[config.mk]
export PLATFORM = ihp-sg13g2
export DESIGN_NAME = uart_oversampled_tx
export DESIGN_NICKNAME = d
export VERILOG_FILES = /design/src/rtl/uart_oversampled_tx.sv
export SDC_FILE = /design/constraint.sdc
export NUM_CORES = 1
export LEC_CHECK = 0
export BUFFER_PORTS_ARGS = -buffer_cell sg13g2_buf_2
export CAP_MARGIN = 20
export CORE_ASPECT_RATIO = 0.8
export CORE_UTILIZATION = 40
export DETAILED_ROUTE_END_ITERATION = 12
export HOLD_SLACK_MARGIN = 0.06
export SETUP_SLACK_MARGIN = 0.02
export SYNTH_ARGS = -nofsm -noshare
export SYNTH_HDL_FRONTEND = slang
export SYNTH_SLANG_ARGS = --single-unit
[constraint.sdc]
create_clock -name clk -period 1.2 [get_ports clk]
set_clock_uncertainty 0.05 [all_clocks]
set_input_delay 0.06 -clock clk [delete_from_list [all_inputs] [get_ports clk]]
set_output_delay 0.06 -clock clk [all_outputs]
set_load 0.005 [all_outputs]
[src/rtl/uart_oversampled_tx.sv]
// Oversampled UART transmitter: 8N1 framing with optional parity and one or two stop bits.
// Every output (tx, tx_busy, tx_done) is a flop; bit timing counts sample_en strobes.
module uart_oversampled_tx #(
    parameter int OVER_SAMPL     = 16,
    parameter int OVER_SAMPL_BIT = 5,
    parameter int PARITY_EN      = 0,
    parameter int PARITY_ODD     = 0,
    parameter int STOP_BITS      = 1
) (
    input  logic       clk,
    input  logic       rst,
    input  logic       sample_en,
    input  logic       tx_start,
    input  logic [7:0] tx_data,
    output logic       tx,
    output logic       tx_busy,
    output logic       tx_done,
    output logic [2:0] state_dbg
);

    typedef enum logic [2:0] {
        IDLE   = 3'd0,
        START  = 3'd1,
        DATA   = 3'd2,
        PARITY = 3'd3,
        STOP   = 3'd4
    } state_t;

    localparam logic [OVER_SAMPL_BIT-1:0] TICK_LAST = OVER_SAMPL_BIT'(OVER_SAMPL - 1);
    localparam logic [2:0]                STOP_LAST = 3'(STOP_BITS - 1);

    state_t                    state_q, state_d;
    logic [OVER_SAMPL_BIT-1:0] tick_q, tick_d;
    logic [2:0]                bit_q, bit_d;
    logic [8:0]                sh_q, sh_d;
    logic                      tx_q, tx_d;
    logic                      busy_q, busy_d;
    logic                      done_q, done_d;
    logic                      bit_end;
    logic                      par;

    // Handshake: tx_start is a request sampled only while tx_busy=0 (including
    // the tx_done cycle); while tx_busy=1 it is ignored and tx_data is not read.
    always_comb begin
        state_d = state_q;
        tick_d  = tick_q;
        bit_d   = bit_q;
        sh_d    = sh_q;
        tx_d    = tx_q;
        busy_d  = busy_q;
        done_d  = 1'b0;
        bit_end = sample_en && (tick_q == TICK_LAST);
        par     = (^tx_data) ^ (PARITY_ODD != 0);

        if (state_q != IDLE && sample_en) begin
            tick_d = bit_end ? '0 : tick_q + 1'b1;
        end

        case (state_q)
            IDLE: begin
                tx_d   = 1'b1;
                busy_d = 1'b0;
                if (tx_start) begin
                    sh_d    = {par, tx_data};
                    tick_d  = '0;
                    bit_d   = 3'd0;
                    tx_d    = 1'b0;
                    busy_d  = 1'b1;
                    state_d = START;
                end
            end
            START: begin
                if (bit_end) begin
                    tx_d    = sh_q[0];
                    bit_d   = 3'd0;
                    state_d = DATA;
                end
            end
            DATA: begin
                // The shifter drops sent bits so the next one (data or parity) sits at [1].
                if (bit_end) begin
                    sh_d = {1'b1, sh_q[8:1]};
                    if (bit_q == 3'd7) begin
                        bit_d = 3'd0;
                        if (PARITY_EN != 0) begin
                            tx_d    = sh_q[1];
                            state_d = PARITY;
                        end else begin
                            tx_d    = 1'b1;
                            state_d = STOP;
                        end
                    end else begin
                        bit_d = bit_q + 3'd1;
                        tx_d  = sh_q[1];
                    end
                end
            end
            PARITY: begin
                if (bit_end) begin
                    tx_d    = 1'b1;
                    bit_d   = 3'd0;
                    state_d = STOP;
                end
            end
            STOP: begin
                if (bit_end) begin
                    if (bit_q == STOP_LAST) begin
                        bit_d   = 3'd0;
                        busy_d  = 1'b0;
                        done_d  = 1'b1;
                        tx_d    = 1'b1;
                        state_d = IDLE;
                    end else begin
                        bit_d = bit_q + 3'd1;
                    end
                end
            end
            default: begin
                tx_d    = 1'b1;
                busy_d  = 1'b0;
                state_d = IDLE;
            end
        endcase
    end

    always_ff @(posedge clk) begin
        if (!rst) begin
            state_q <= IDLE;
            tick_q  <= '0;
            bit_q   <= 3'd0;
            sh_q    <= '1;
            tx_q    <= 1'b1;
            busy_q  <= 1'b0;
            done_q  <= 1'b0;
        end else begin
            state_q <= state_d;
            tick_q  <= tick_d;
            bit_q   <= bit_d;
            sh_q    <= sh_d;
            tx_q    <= tx_d;
            busy_q  <= busy_d;
            done_q  <= done_d;
        end
    end

    assign tx        = tx_q;
    assign tx_busy   = busy_q;
    assign tx_done   = done_q;
    assign state_dbg = state_q;

endmodule

==> impl_metrics.sql, run 1 <==
INSERT INTO impl_metrics (metric_group, metric, value, unit) VALUES
('floorplanning', 'boundaryPins', '18', ''),
('grt', 'grt_antenna_before_repair', '0', ''),
('setup_path', 'max_stage_delay', '0.21', 'ns'),
('grt', 'globalRoute.totalOverflow', '0', ''),
('synthesis', 'synth_area_leader_cell', 'sg13g2_dfrbpq_1', ''),
('power_and_ir_drop', 'cellLeakagePower', '194', 'nW'),
('detailed_routing', 'final_antenna_net_count', '0', ''),
('detailed_routing', 'detail_route.wl_per_cell', '21.1', 'um'),
('setup_path', 'origin_of_the_critical_flop_to_flop_path', 'tick_q[0]', ''),
('timing', 'drv_fanout', '0', ''),
('floorplanning', 'die_span_in_y', '106', 'um'),
('floorplanning', 'floorplan.core_area', '6040', 'um^2'),
('finish', 'sequential_cell_area_in_the_final_layout', '1130', 'um^2'),
('timing', 'worst-slew-pin-transition', '0.237', 'ns'),
('finish', 'final-instance-count-excl-fill', '223', ''),
('timing', 'fin_worst_hold_slack', '0.0867', 'ns'),
('detailed_routing', 'vias', '1236', ''),
('grt', 'maximum_number_of_pins_on_one_net_before_global_route_repair', '9', ''),
('finish', 'layout.core_utilization', '50.4', '%'),
('run', 'max_cap_viols', '0', ''),
('floorplanning', 'core.rowCount', '18', ''),
('timing', 'timing.final.hold_violations', '0', ''),
('timing', 'maxClockFrequency', '0.893', 'GHz'),
('setup_path', 'worstPathCellList', 'and2_1 -> nand3_1 -> buf_4 -> nor4_1 -> o21ai_1 -> a21oi_1', ''),
('power_and_ir_drop', 'power.net_switching', '0.274', 'mW'),
('setup_path', 'critical_path.endpoint', 'bit_q[2]', ''),
('run_status', 'outcome', 'complete, no violations', ''),
('finish', 'flow.area_growth_from_synthesis', '19.3', '%'),
('synthesis', 'synth.cell_area', '2550', 'um^2'),
('power_and_ir_drop', 'pwr_density_cell', '513', 'nW/um^2'),
('clock_tree', 'worstSkewPairLatency', '0.19', 'ns'),
('synthesis', 'yosys.area.top_type_share', '44.2', '%'),
('finish', 'number_of_diodes_added_for_antenna_fixing', '0', ''),
('detailed_routing', 'dr.first_iter.drc_count', '80', ''),
('placed_design', 'place.gp.congestion', '0.466', ''),
('setup_path', 'start_kind', 'flop', ''),
('grt', 'first_global_vias', '1286', ''),
('synthesis', 'synthesis.instances', '165', ''),
('synthesis', 'ys_seq_elements', '23', ''),
('clock_tree', 'tritoncts.num_buffers', '5', ''),
('finish', 'design.final.nets', '236', ''),
('clock_tree', 'tritoncts', 'built', ''),
('synthesis', 'synth_area_per_cell', '15.5', 'um^2'),
('timing', 'timing.final.crit_period', '1.12', 'ns'),
('power_and_ir_drop', 'power.combinational.fraction', '10.8', '%'),
('clock_tree', 'clkTransAtPathRegs', '0.04', 'ns'),
('grt', 'track_usage', '5.12', '%'),
('synthesis', 'synth_top_cells_by_area', 'sg13g2_dfrbpq_1 (44%), sg13g2_mux2_1 (7.1%), sg13g2_nand2_1 (7.1%)', ''),
('synthesis', 'number_of_synthesis_warnings', '1', ''),
('setup_path', 'end_kind', 'flop', ''),
('placed_design', 'place.detailed.instances', '214', ''),
('setup_path', 'r2r_cells', '6', ''),
('power_and_ir_drop', 'internal_power', '1.29', 'mW'),
('placed_design', 'place.port_buffers', '17', ''),
('detailed_routing', 'routed_wirelength', '4.70', 'mm'),
('setup_path', 'arrival', '1.14', 'ns'),
('timing', 'worst_slew_margin_rel', '90.6', '%'),
('hold_path', 'min_path_type', 'in -> reg', ''),
('clock_tree', 'h_tree_level_count', '2', ''),
('setup_path', 'critPathSlowestCell', 'sg13g2_dfrbpq_1', ''),
('setup_path', 'required', '1.22', 'ns'),
('finish', 'multi_input_comb_area', '1290', 'um^2'),
('power_and_ir_drop', 'switching_share', '17.6', '%'),
('timing', 'setup_viol_count_final', '0', ''),
('setup_path', 'critPathMaxFanout', '5', ''),
('synthesis', 'cell_with_the_most_instances_after_synthesis', 'sg13g2_nand2_1', ''),
('timing', 'grt_setup_unrepaired', 'true', ''),
('detailed_routing', 'viasPerCell', '5.54', ''),
('timing', 'layout_worst_path_cycle_share', '93.3', '%'),
('synthesis', 'ys_seq_area_share', '44.2', '%'),
('grt', 'first_pass_grt_wire_length', '7.46', 'mm');
## cell type report
| class | instances | share of cell area (%) |
|---|---|---|
| Multi-Input combinational cell | 127 | 42.3 |
| Inverter | 6 | 1.07 |
| Timing Repair Buffer | 38 | 11.4 |
| Clock inverter | 1 | 0.179 |
| Sequential cell | 23 | 37.2 |
| Tie cell | 23 | 5.48 |
| Clock buffer | 5 | 2.38 |
## power groups by stage
| stage | Combinational, mW | Clock, mW | Sequential (mW) |
|---|---|---|---|
| floorplan | 0.117 | 0 | 1.07 |
| CTS | 0.166 | 0.334 | 1.07 |
| global route | 0.188 | 0.365 | 1.07 |
| global placement | 0.159 | 0 | 1.08 |
| finish | 0.169 | 0.326 | 1.07 |
| detailed placement | 0.163 | 0 | 1.08 |
## per-layer routing
layer	GRT usage, %	wire, um
Metal4	0	80
Metal5	0	0
Metal2	12.6	2410
Metal3	8.54	2200
## stage by stage
stage,total power [mW],instance area (um^2),setup WS (ns)
floorplan,1.19,2710,0.118
CTS,1.56,3010,0.0284
detailed placement,1.24,2910,0.0290
global route,1.62,3040,0.0173
global placement,1.24,2910,0.0690
finish,1.56,3040,0.0803
## cells in the final DEF, fill, tap and decap left out, types with 2 or more instances in the layout
| master | n |
|---|---|
| sg13g2_nand2_1 | 25 |
| sg13g2_tiehi | 23 |
| sg13g2_buf_2 | 21 |
| sg13g2_dfrbpq_1 | 20 |
| sg13g2_buf_1 | 14 |
| sg13g2_nor2_1 | 12 |
| sg13g2_a21oi_1 | 11 |
| sg13g2_nand3_1 | 11 |
| sg13g2_xnor2_1 | 10 |
| sg13g2_mux2_1 | 10 |
| sg13g2_o21ai_1 | 9 |
| sg13g2_inv_1 | 7 |
| sg13g2_buf_4 | 6 |
| sg13g2_and2_1 | 5 |
| sg13g2_nand4_1 | 4 |
| sg13g2_nand2b_1 | 4 |
| sg13g2_nor3_1 | 4 |
| sg13g2_nor2b_1 | 3 |
| sg13g2_nor4_1 | 3 |
| sg13g2_a22oi_1 | 3 |
| sg13g2_dfrbpq_2 | 3 |
| sg13g2_xor2_1 | 2 |
| sg13g2_or2_1 | 2 |
## worst min path at each step
| stage | from | endpoint | slack (ns) | cells after the start |
|---|---|---|---|---|
| finish | sample_en | tick_q[0] | 0.09 | 4 |
| global route | sample_en | tick_q[0] | 0.09 | 4 |
| CTS | tx_start | tick_q[4] | 0.08 | 4 |
| detailed placement | tx_done | tx_done | 0.23 | 1 |
| global placement | tx_done | tx_done | 0.23 | 1 |
| floorplan | tx_start | state_dbg[0] | 0.14 | 2 |
## kinds of logic (layout without fill, tap and decap cells)
family / after synthesis / count (layout) / share of synthesized area [%]
simple gates: 81 / 81 / 27.5
flops: 23 / 23 / 44.2
other cells: 1 / 23 / 0.285
buf+inv: 14 / 50 / 5.33
mux: 10 / 10 / 7.11
xor+xnor: 12 / 12 / 6.83
compound gates: 24 / 24 / 8.74
## registers in the layout, summed over array words and instances (netlist names)
register,flops
bit_q,3
tx_done,1
tick_q,5
tx,1
sh_q,9
state_dbg,3
tx_busy,1
## critical path, delay by kind of cell, from the launching register on
family | cells | cell delay (ns)
AOI/OAI and AO/OA | 2 | 0.16
buffers and inverters | 1 | 0.11
DFF | 1 | 0.21
and+or+nand+nor | 3 | 0.46
## timing repair
| action | 4_1_cts | 5_1_grt |
|---|---|---|
| setup buffers | 0 | 2 |
| pin swaps | 0 | 3 |
| hold buffers | 1 | 0 |
| resized for setup | 1 | 8 |
| hold endpoints to repair | 2 | 0 |
| setup endpoints to repair | 1 | 13 |
Power figures use the tool's default switching activity.
==> inputs of run 2 (changes only) <==
- CORE_MARGIN: default -> 24
==> impl_metrics.sql, run 2 (same netlist as run 1, synthesis figures left out) <==
INSERT INTO impl_metrics (metric_group, metric, value, unit) VALUES
('run_status', 'outcome', 'complete, no violations', ''),
('timing', 'fin_setup_tns', '0', 'ns'),
('detailed_routing', 'drt_pass_1_iters', '4', ''),
('timing', 'layout_worst_path_cycle_share', '91.0', '%'),
('finish', 'design.final.nets', '235', ''),
('timing', 'worst_slew_margin_rel', '91.4', '%'),
('power_and_ir_drop', 'pwr_density_cell', '511', 'nW/um^2'),
('setup_path', 'crit_path_kind', 'reg -> reg', ''),
('placed_design', 'place.gp.congestion', '0.466', ''),
('finish', 'mostFrequentLayoutCell', 'sg13g2_nand2_1', ''),
('detailed_routing', 'routed_wirelength', '4.72', 'mm'),
('grt', 'maximum_number_of_pins_on_one_net_before_global_route_repair', '9', ''),
('hold_path', 'min_path_type', 'in -> reg', ''),
('clock_tree', 'tritoncts.num_buffers', '5', ''),
('finish', 'commonest_non_fill_non_tap_cells_in_the_layout', 'sg13g2_nand2_1 (25), sg13g2_tiehi (23), sg13g2_dfrbpq_1 (20), sg13g2_buf_2 (20), sg13g2_buf_1 (14)', ''),
('floorplanning', 'floorplan.die_area', '16400', 'um^2'),
('timing', 'timing.final.crit_period', '1.09', 'ns'),
('setup_path', 'start_kind', 'flop', ''),
('grt', 'grt_antenna_before_repair', '0', ''),
('detailed_routing', 'drc_errors', '0', ''),
('finish', 'number_of_diodes_added_for_antenna_fixing', '0', ''),
('floorplanning', 'die_span_in_y', '119', 'um'),
('floorplanning', 'tapCellCount', '0', ''),
('timing', 'grt_setup_unrepaired', 'true', ''),
('detailed_routing', 'final_antenna_net_count', '0', ''),
('power_and_ir_drop', 'total_power', '1.55', 'mW'),
('run', 'max_cap_viols', '0', ''),
('clock_tree', 'h_tree_level_count', '2', ''),
('timing', 'maxSlewViolCount', '0', ''),
('detailed_routing', 'detail_route.wl_per_cell', '21.2', 'um'),
('placed_design', 'place.port_buffers', '17', ''),
('finish', 'flip_flop_count_of_the_largest_register_after_layout', '9', ''),
('floorplanning', 'boundaryPins', '18', ''),
('finish', 'largest_registers', 'sh_q: 9 flops, tick_q: 5 flops', ''),
('clock_tree', 'tritoncts', 'built', ''),
('placed_design', 'placement.cell_area', '2920', 'um^2'),
('floorplanning', 'floorplan.core_area', '6070', 'um^2'),
('detailed_routing', 'viasPerCell', '5.47', ''),
('timing', 'timing.final.hold_violations', '0', ''),
('grt', 'first_global_vias', '1330', ''),
('floorplanning', 'core.rowCount', '18', ''),
('setup_path', 'required', '1.23', 'ns'),
('power_and_ir_drop', 'cellLeakagePower', '203', 'nW'),
('setup_path', 'end_kind', 'flop', ''),
('placed_design', 'dp_worst_setup_slack', '0.0504', 'ns'),
('timing', 'fin_worst_hold_slack', '0.0911', 'ns'),
('timing', 'setup_viol_count_final', '0', ''),
('finish', 'flow.area_growth_from_synthesis', '19.0', '%'),
('grt', 'track_usage', '4.21', '%'),
('floorplanning', 'initial_core_util', '42.0', '%'),
('finish', 'register_with_the_most_flip_flops', 'sh_q', ''),
('floorplanning', 'fp.dieW', '137', 'um'),
('power_and_ir_drop', 'power.ir.vdd_worst', '0.00446', 'V'),
('clock_tree', 'clkTransAtPathRegs', '0.04', 'ns'),
('clock_tree', 'root_buffer', 'sg13g2_buf_4', ''),
('setup_path', 'arrival', '1.13', 'ns'),
('grt', 'first_pass_grt_wire_length', '7.76', 'mm'),
('timing', 'post-route-worst-setup-slack', '0.108', 'ns'),
('setup_path', 'critPathMaxFanout', '8', ''),
('grt', 'globalRoute.totalOverflow', '0', ''),
('finish', 'finish.instance_area', '3040', 'um^2'),
('timing', 'worst-slew-pin-transition', '0.215', 'ns'),
('clock_tree', 'tritoncts_num_sinks', '23', ''),
('timing', 'maxClockFrequency', '0.915', 'GHz'),
('placed_design', 'detailedPlacementHpwl', '3.92', 'mm'),
('clock_tree', 'worstSkewPairLatency', '0.19', 'ns'),
('clock_tree', 'clock_path_buffers', '2', ''),
('detailed_routing', 'dr.first_iter.drc_count', '82', ''),
('timing', 'drv_fanout', '0', ''),
('detailed_routing', 'vias', '1214', ''),
('finish', 'drive_above_1_share', '15.8', '%');
==> run 2: final timing paths <==
kind / from / endpoint / slack, ns / depth (start not counted)
hold / removal: tx_start / state_dbg[0] / 0.09 / 3
hold reg to reg: tick_q[4] / tick_q[4] / 0.25 / 2
setup / recovery: state_dbg[0] / bit_q[0] / 0.11 / 6
setup reg to reg: state_dbg[0] / bit_q[0] / 0.11 / 6
==> run 2: routing by layer <==
metal,share of wire [%],wire (um),track usage [%]
Metal5,0,0,0
Metal3,46,2150,6.98
Metal2,52,2440,10.3
Metal4,2.6,121,0
==> run 2: final cells by class <==
type | count | area (um^2)
Clock inverter | 1 | 5.44
Tie cell | 23 | 167
Inverter | 6 | 32.7
Timing Repair Buffer | 37 | 337
Fill cell | 361 | 3040
Clock buffer | 5 | 72.6
Multi-Input combinational cell | 127 | 1290
Sequential cell | 23 | 1130
==> run 2: metrics by stage <==
stage | util (%) | instances
floorplan | - | 187
global placement | 48.0 | 214
detailed placement | 48.0 | 214
CTS | 49.6 | 221
global route | 50.0 | 222
finish | 50.0 | 222
==> run 2: timing repair <==
action / in CTS / in global routing
setup endpoints to repair: 0 / 15
gates resized for setup: 0 / 7
hold endpoints to repair: 3 / 0
setup buffers: 0 / 1
hold buffers: 1 / 0
==> run 2: report_power, final <==
group          switching, mW  total, mW  internal, mW
Combinational         0.0862      0.167        0.0812
Sequential            0.0169       1.07          1.05
Clock                  0.159      0.315         0.156
Total                  0.262       1.55          1.29
==> run 2: critical path, cell delays in order (launching register included) <==
cell and delay [ns]:
sg13g2_dfrbpq_2 0.24, sg13g2_or2_1 0.11, sg13g2_nand4_1 0.12, sg13g2_a22oi_1 0.12, sg13g2_buf_1 0.10, sg13g2_mux2_1 0.16, sg13g2_and2_1 0.08
==> inputs of run 3 (changes only) <==
- REMOVE_ABC_BUFFERS: default -> 1
==> impl_metrics.sql, run 3 (same netlist as run 1, synthesis figures left out) <==
INSERT INTO impl_metrics (metric_group, metric, value, unit) VALUES
('grt', 'grt_antenna_before_repair', '0', ''),
('floorplanning', 'tapCellCount', '0', ''),
('setup_path', 'timing.critical_path.from', 'state_dbg[1]', ''),
('power_and_ir_drop', 'power.net_switching', '0.266', 'mW'),
('power_and_ir_drop', 'power.combinational.fraction', '10.8', '%'),
('clock_tree', 'root_buffer', 'sg13g2_buf_4', ''),
('power_and_ir_drop', 'power.ir.vdd_worst', '0.00405', 'V'),
('timing', 'setup_viol_count_final', '0', ''),
('finish', 'register_with_the_most_flip_flops', 'sh_q', ''),
('detailed_routing', 'vias', '1274', ''),
('power_and_ir_drop', 'pwr_density_cell', '511', 'nW/um^2'),
('placed_design', 'place.detailed.instances', '211', ''),
('setup_path', 'crit_path_kind', 'reg -> reg', ''),
('finish', 'layout.core_utilization', '50.0', '%'),
('power_and_ir_drop', 'switching_share', '17.2', '%'),
('finish', 'commonest_non_fill_non_tap_cells_in_the_layout', 'sg13g2_nand2_1 (25), sg13g2_tiehi (23), sg13g2_dfrbpq_1 (19), sg13g2_buf_2 (17), sg13g2_buf_1 (15)', ''),
('clock_tree', 'tritoncts_num_sinks', '23', ''),
('clock_tree', 'clkTransAtPathRegs', '0.05', 'ns'),
('clock_tree', 'h_tree_level_count', '2', ''),
('setup_path', 'start_kind', 'flop', ''),
('timing', 'worst_slew_margin_rel', '91.1', '%'),
('detailed_routing', 'viasPerCell', '5.76', ''),
('clock_tree', 'worstSkewPairLatency', '0.19', 'ns'),
('setup_path', 'rr_endpoint', 'sh_q[8]', ''),
('clock_tree', 'clock_path_buffers', '2', ''),
('detailed_routing', 'detail_route.wl_per_cell', '21.5', 'um'),
('grt', 'track_usage', '4.08', '%'),
('grt', 'first_pass_grt_wire_length', '7.67', 'mm'),
('finish', 'finish.instance_area', '3040', 'um^2'),
('setup_path', 'arrival', '1.16', 'ns'),
('timing', 'maxClockFrequency', '0.867', 'GHz'),
('run', 'max_cap_viols', '0', ''),
('setup_path', 'cp_top_family', 'simple AND/OR/NAND/NOR gates', ''),
('setup_path', 'end_kind', 'flop', ''),
('finish', 'fill_cells', '371', ''),
('floorplanning', 'die_span_in_y', '119', 'um'),
('setup_path', 'critPathMostFrequentCell', 'sg13g2_o21ai_1', ''),
('finish', 'largest_registers', 'sh_q: 9 flops, tick_q: 5 flops', ''),
('detailed_routing', 'final_antenna_net_count', '0', ''),
('timing', 'grt_setup_unrepaired', 'true', ''),
('clock_tree', 'tritoncts.num_buffers', '5', ''),
('finish', 'sequential_cell_area_in_the_final_layout', '1130', 'um^2'),
('detailed_routing', 'routed_wirelength', '4.74', 'mm'),
('grt', 'maximum_number_of_pins_on_one_net_before_global_route_repair', '9', ''),
('placed_design', 'place.gp.congestion', '0.466', ''),
('finish', 'final-instance-count-excl-fill', '221', ''),
('finish', 'flip_flop_count_of_the_largest_register_after_layout', '9', ''),
('setup_path', 'rrSetupSlack', '0.05', 'ns'),
('setup_path', 'critPathSlowestCell', 'sg13g2_dfrbpq_2', ''),
('hold_path', 'min_path_type', 'in -> reg', ''),
('power_and_ir_drop', 'pwr-share-seq', '68.6', '%'),
('timing', 'drv_fanout', '0', ''),
('setup_path', 'max_stage_delay', '0.23', 'ns'),
('placed_design', 'place.port_buffers', '17', ''),
('setup_path', 'origin_of_the_critical_flop_to_flop_path', 'state_dbg[1]', ''),
('timing', 'maxSlewViolCount', '0', ''),
('floorplanning', 'floorplan.die_area', '16400', 'um^2'),
('floorplanning', 'floorplan.core_area', '6070', 'um^2'),
('setup_path', 'r2r_cells', '6', ''),
('finish', 'drive_above_1_share', '16.3', '%'),
('grt', 'first_global_vias', '1266', ''),
('finish', 'flow.area_growth_from_synthesis', '19.0', '%'),
('run_status', 'outcome', 'complete, no violations', ''),
('floorplanning', 'initial_core_util', '42.0', '%'),
('placed_design', 'detailedPlacementHpwl', '3.82', 'mm'),
('detailed_routing', 'drt_pass_1_iters', '4', ''),
('placed_design', 'placement.cell_area', '2880', 'um^2'),
('power_and_ir_drop', 'clock_power_share', '20.6', '%'),
('setup_path', 'critical_path.endpoint', 'sh_q[8]', ''),
('setup_path', 'critPathMaxFanout', '8', ''),
('timing', 'layout_worst_path_cycle_share', '96.2', '%'),
('finish', 'number_of_diodes_added_for_antenna_fixing', '0', ''),
('floorplanning', 'core.rowCount', '18', ''),
('power_and_ir_drop', 'cellLeakagePower', '202', 'nW'),
('setup_path', 'critical_path.n_buffers_inverters', '1', ''),
('power_and_ir_drop', 'internal_power', '1.28', 'mW'),
('floorplanning', 'fp.dieW', '137', 'um'),
('floorplanning', 'boundaryPins', '18', ''),
('setup_path', 'path_depth', '6', ''),
('detailed_routing', 'drc_errors', '0', ''),
('setup_path', 'required', '1.21', 'ns'),
('finish', 'multi_input_comb_area', '1290', 'um^2'),
('finish', 'design.final.nets', '234', ''),
('setup_path', 'worstPathCellList', 'nand4_1 -> o21ai_1 -> and2_1 -> buf_8 -> nor2_1 -> o21ai_1', ''),
('finish', 'mostFrequentLayoutCell', 'sg13g2_nand2_1', ''),
('detailed_routing', 'dr.first_iter.drc_count', '66', ''),
('timing', 'timing.final.crit_period', '1.15', 'ns'),
('grt', 'globalRoute.totalOverflow', '0', ''),
('timing', 'timing.final.hold_violations', '0', ''),
('timing', 'worst-slew-pin-transition', '0.224', 'ns'),
('clock_tree', 'tritoncts', 'built', '');
==> run 3: metrics by stage <==
stage	worst slack (ns)	setup TNS [ns]	hold slack [ns]	total power, mW
floorplan	0.0520	0	0.0754	1.17
global placement	0.0607	0	0.237	1.23
detailed placement	0.0457	0	0.232	1.23
CTS	0.0219	0	0.100	1.56
global route	-0.0499	-0.0716	0.107	1.61
finish	0.0460	0	0.107	1.55
==> run 3: worst min-delay path by stage <==
| stage | from | end | slack [ns] | cells after the start |
|---|---|---|---|---|
| after floorplan | rst | sh_q[8] | 0.08 | 1 |
| after global placement | rst | state_dbg[2] | 0.24 | 3 |
| after detailed placement | tx_done | tx_done | 0.23 | 1 |
| after CTS | sample_en | tick_q[0] | 0.10 | 4 |
| after global routing | sample_en | tick_q[0] | 0.11 | 4 |
| final | sample_en | tick_q[0] | 0.11 | 4 |
==> run 3: timing repair <==
item                                    CTS  global route
setup buffers                             0             3
hold buffers                              1             0
hold endpoints to repair                  1             0
gates resized for setup                   0            10
endpoints found under the setup margin    1            13
pin swaps                                 1             8
==> run 3: power groups by stage <==
| stage | registers (mW) | clock network [mW] | logic [mW] |
|---|---|---|---|
| floorplan | 1.07 | 0 | 0.0986 |
| global placement | 1.08 | 0 | 0.153 |
| detailed placement | 1.08 | 0 | 0.157 |
| CTS | 1.06 | 0.332 | 0.160 |
| global route | 1.07 | 0.359 | 0.187 |
| finish | 1.06 | 0.319 | 0.167 |
==> run 3: worst register-to-register path, stage by stage (launching register included) <==
cell             delay, ns
sg13g2_dfrbpq_2       0.23
sg13g2_nand4_1        0.16
sg13g2_o21ai_1        0.19
sg13g2_and2_1         0.16
sg13g2_buf_8          0.10
sg13g2_nor2_1         0.04
sg13g2_o21ai_1        0.09
==> run 3: cell type report <==
type                       instances  share of cell area, %
sequential                        23                   37.4
timing repair buffer              36                   10.9
inverter                           6                   1.08
clock inverter                     1                  0.179
multi-input combinational        127                   42.6
tie                               23                   5.50
clock buffer                       5                   2.39
==> run 3: metal layers <==
layer   routed length (um)  vias up  global-route usage (%)
Metal3                2170       38                    6.69
Metal4                 183        2                       0
Metal1                   -      670                       -
Metal2                2380      564                    10.1
Metal5                   6        -                       0
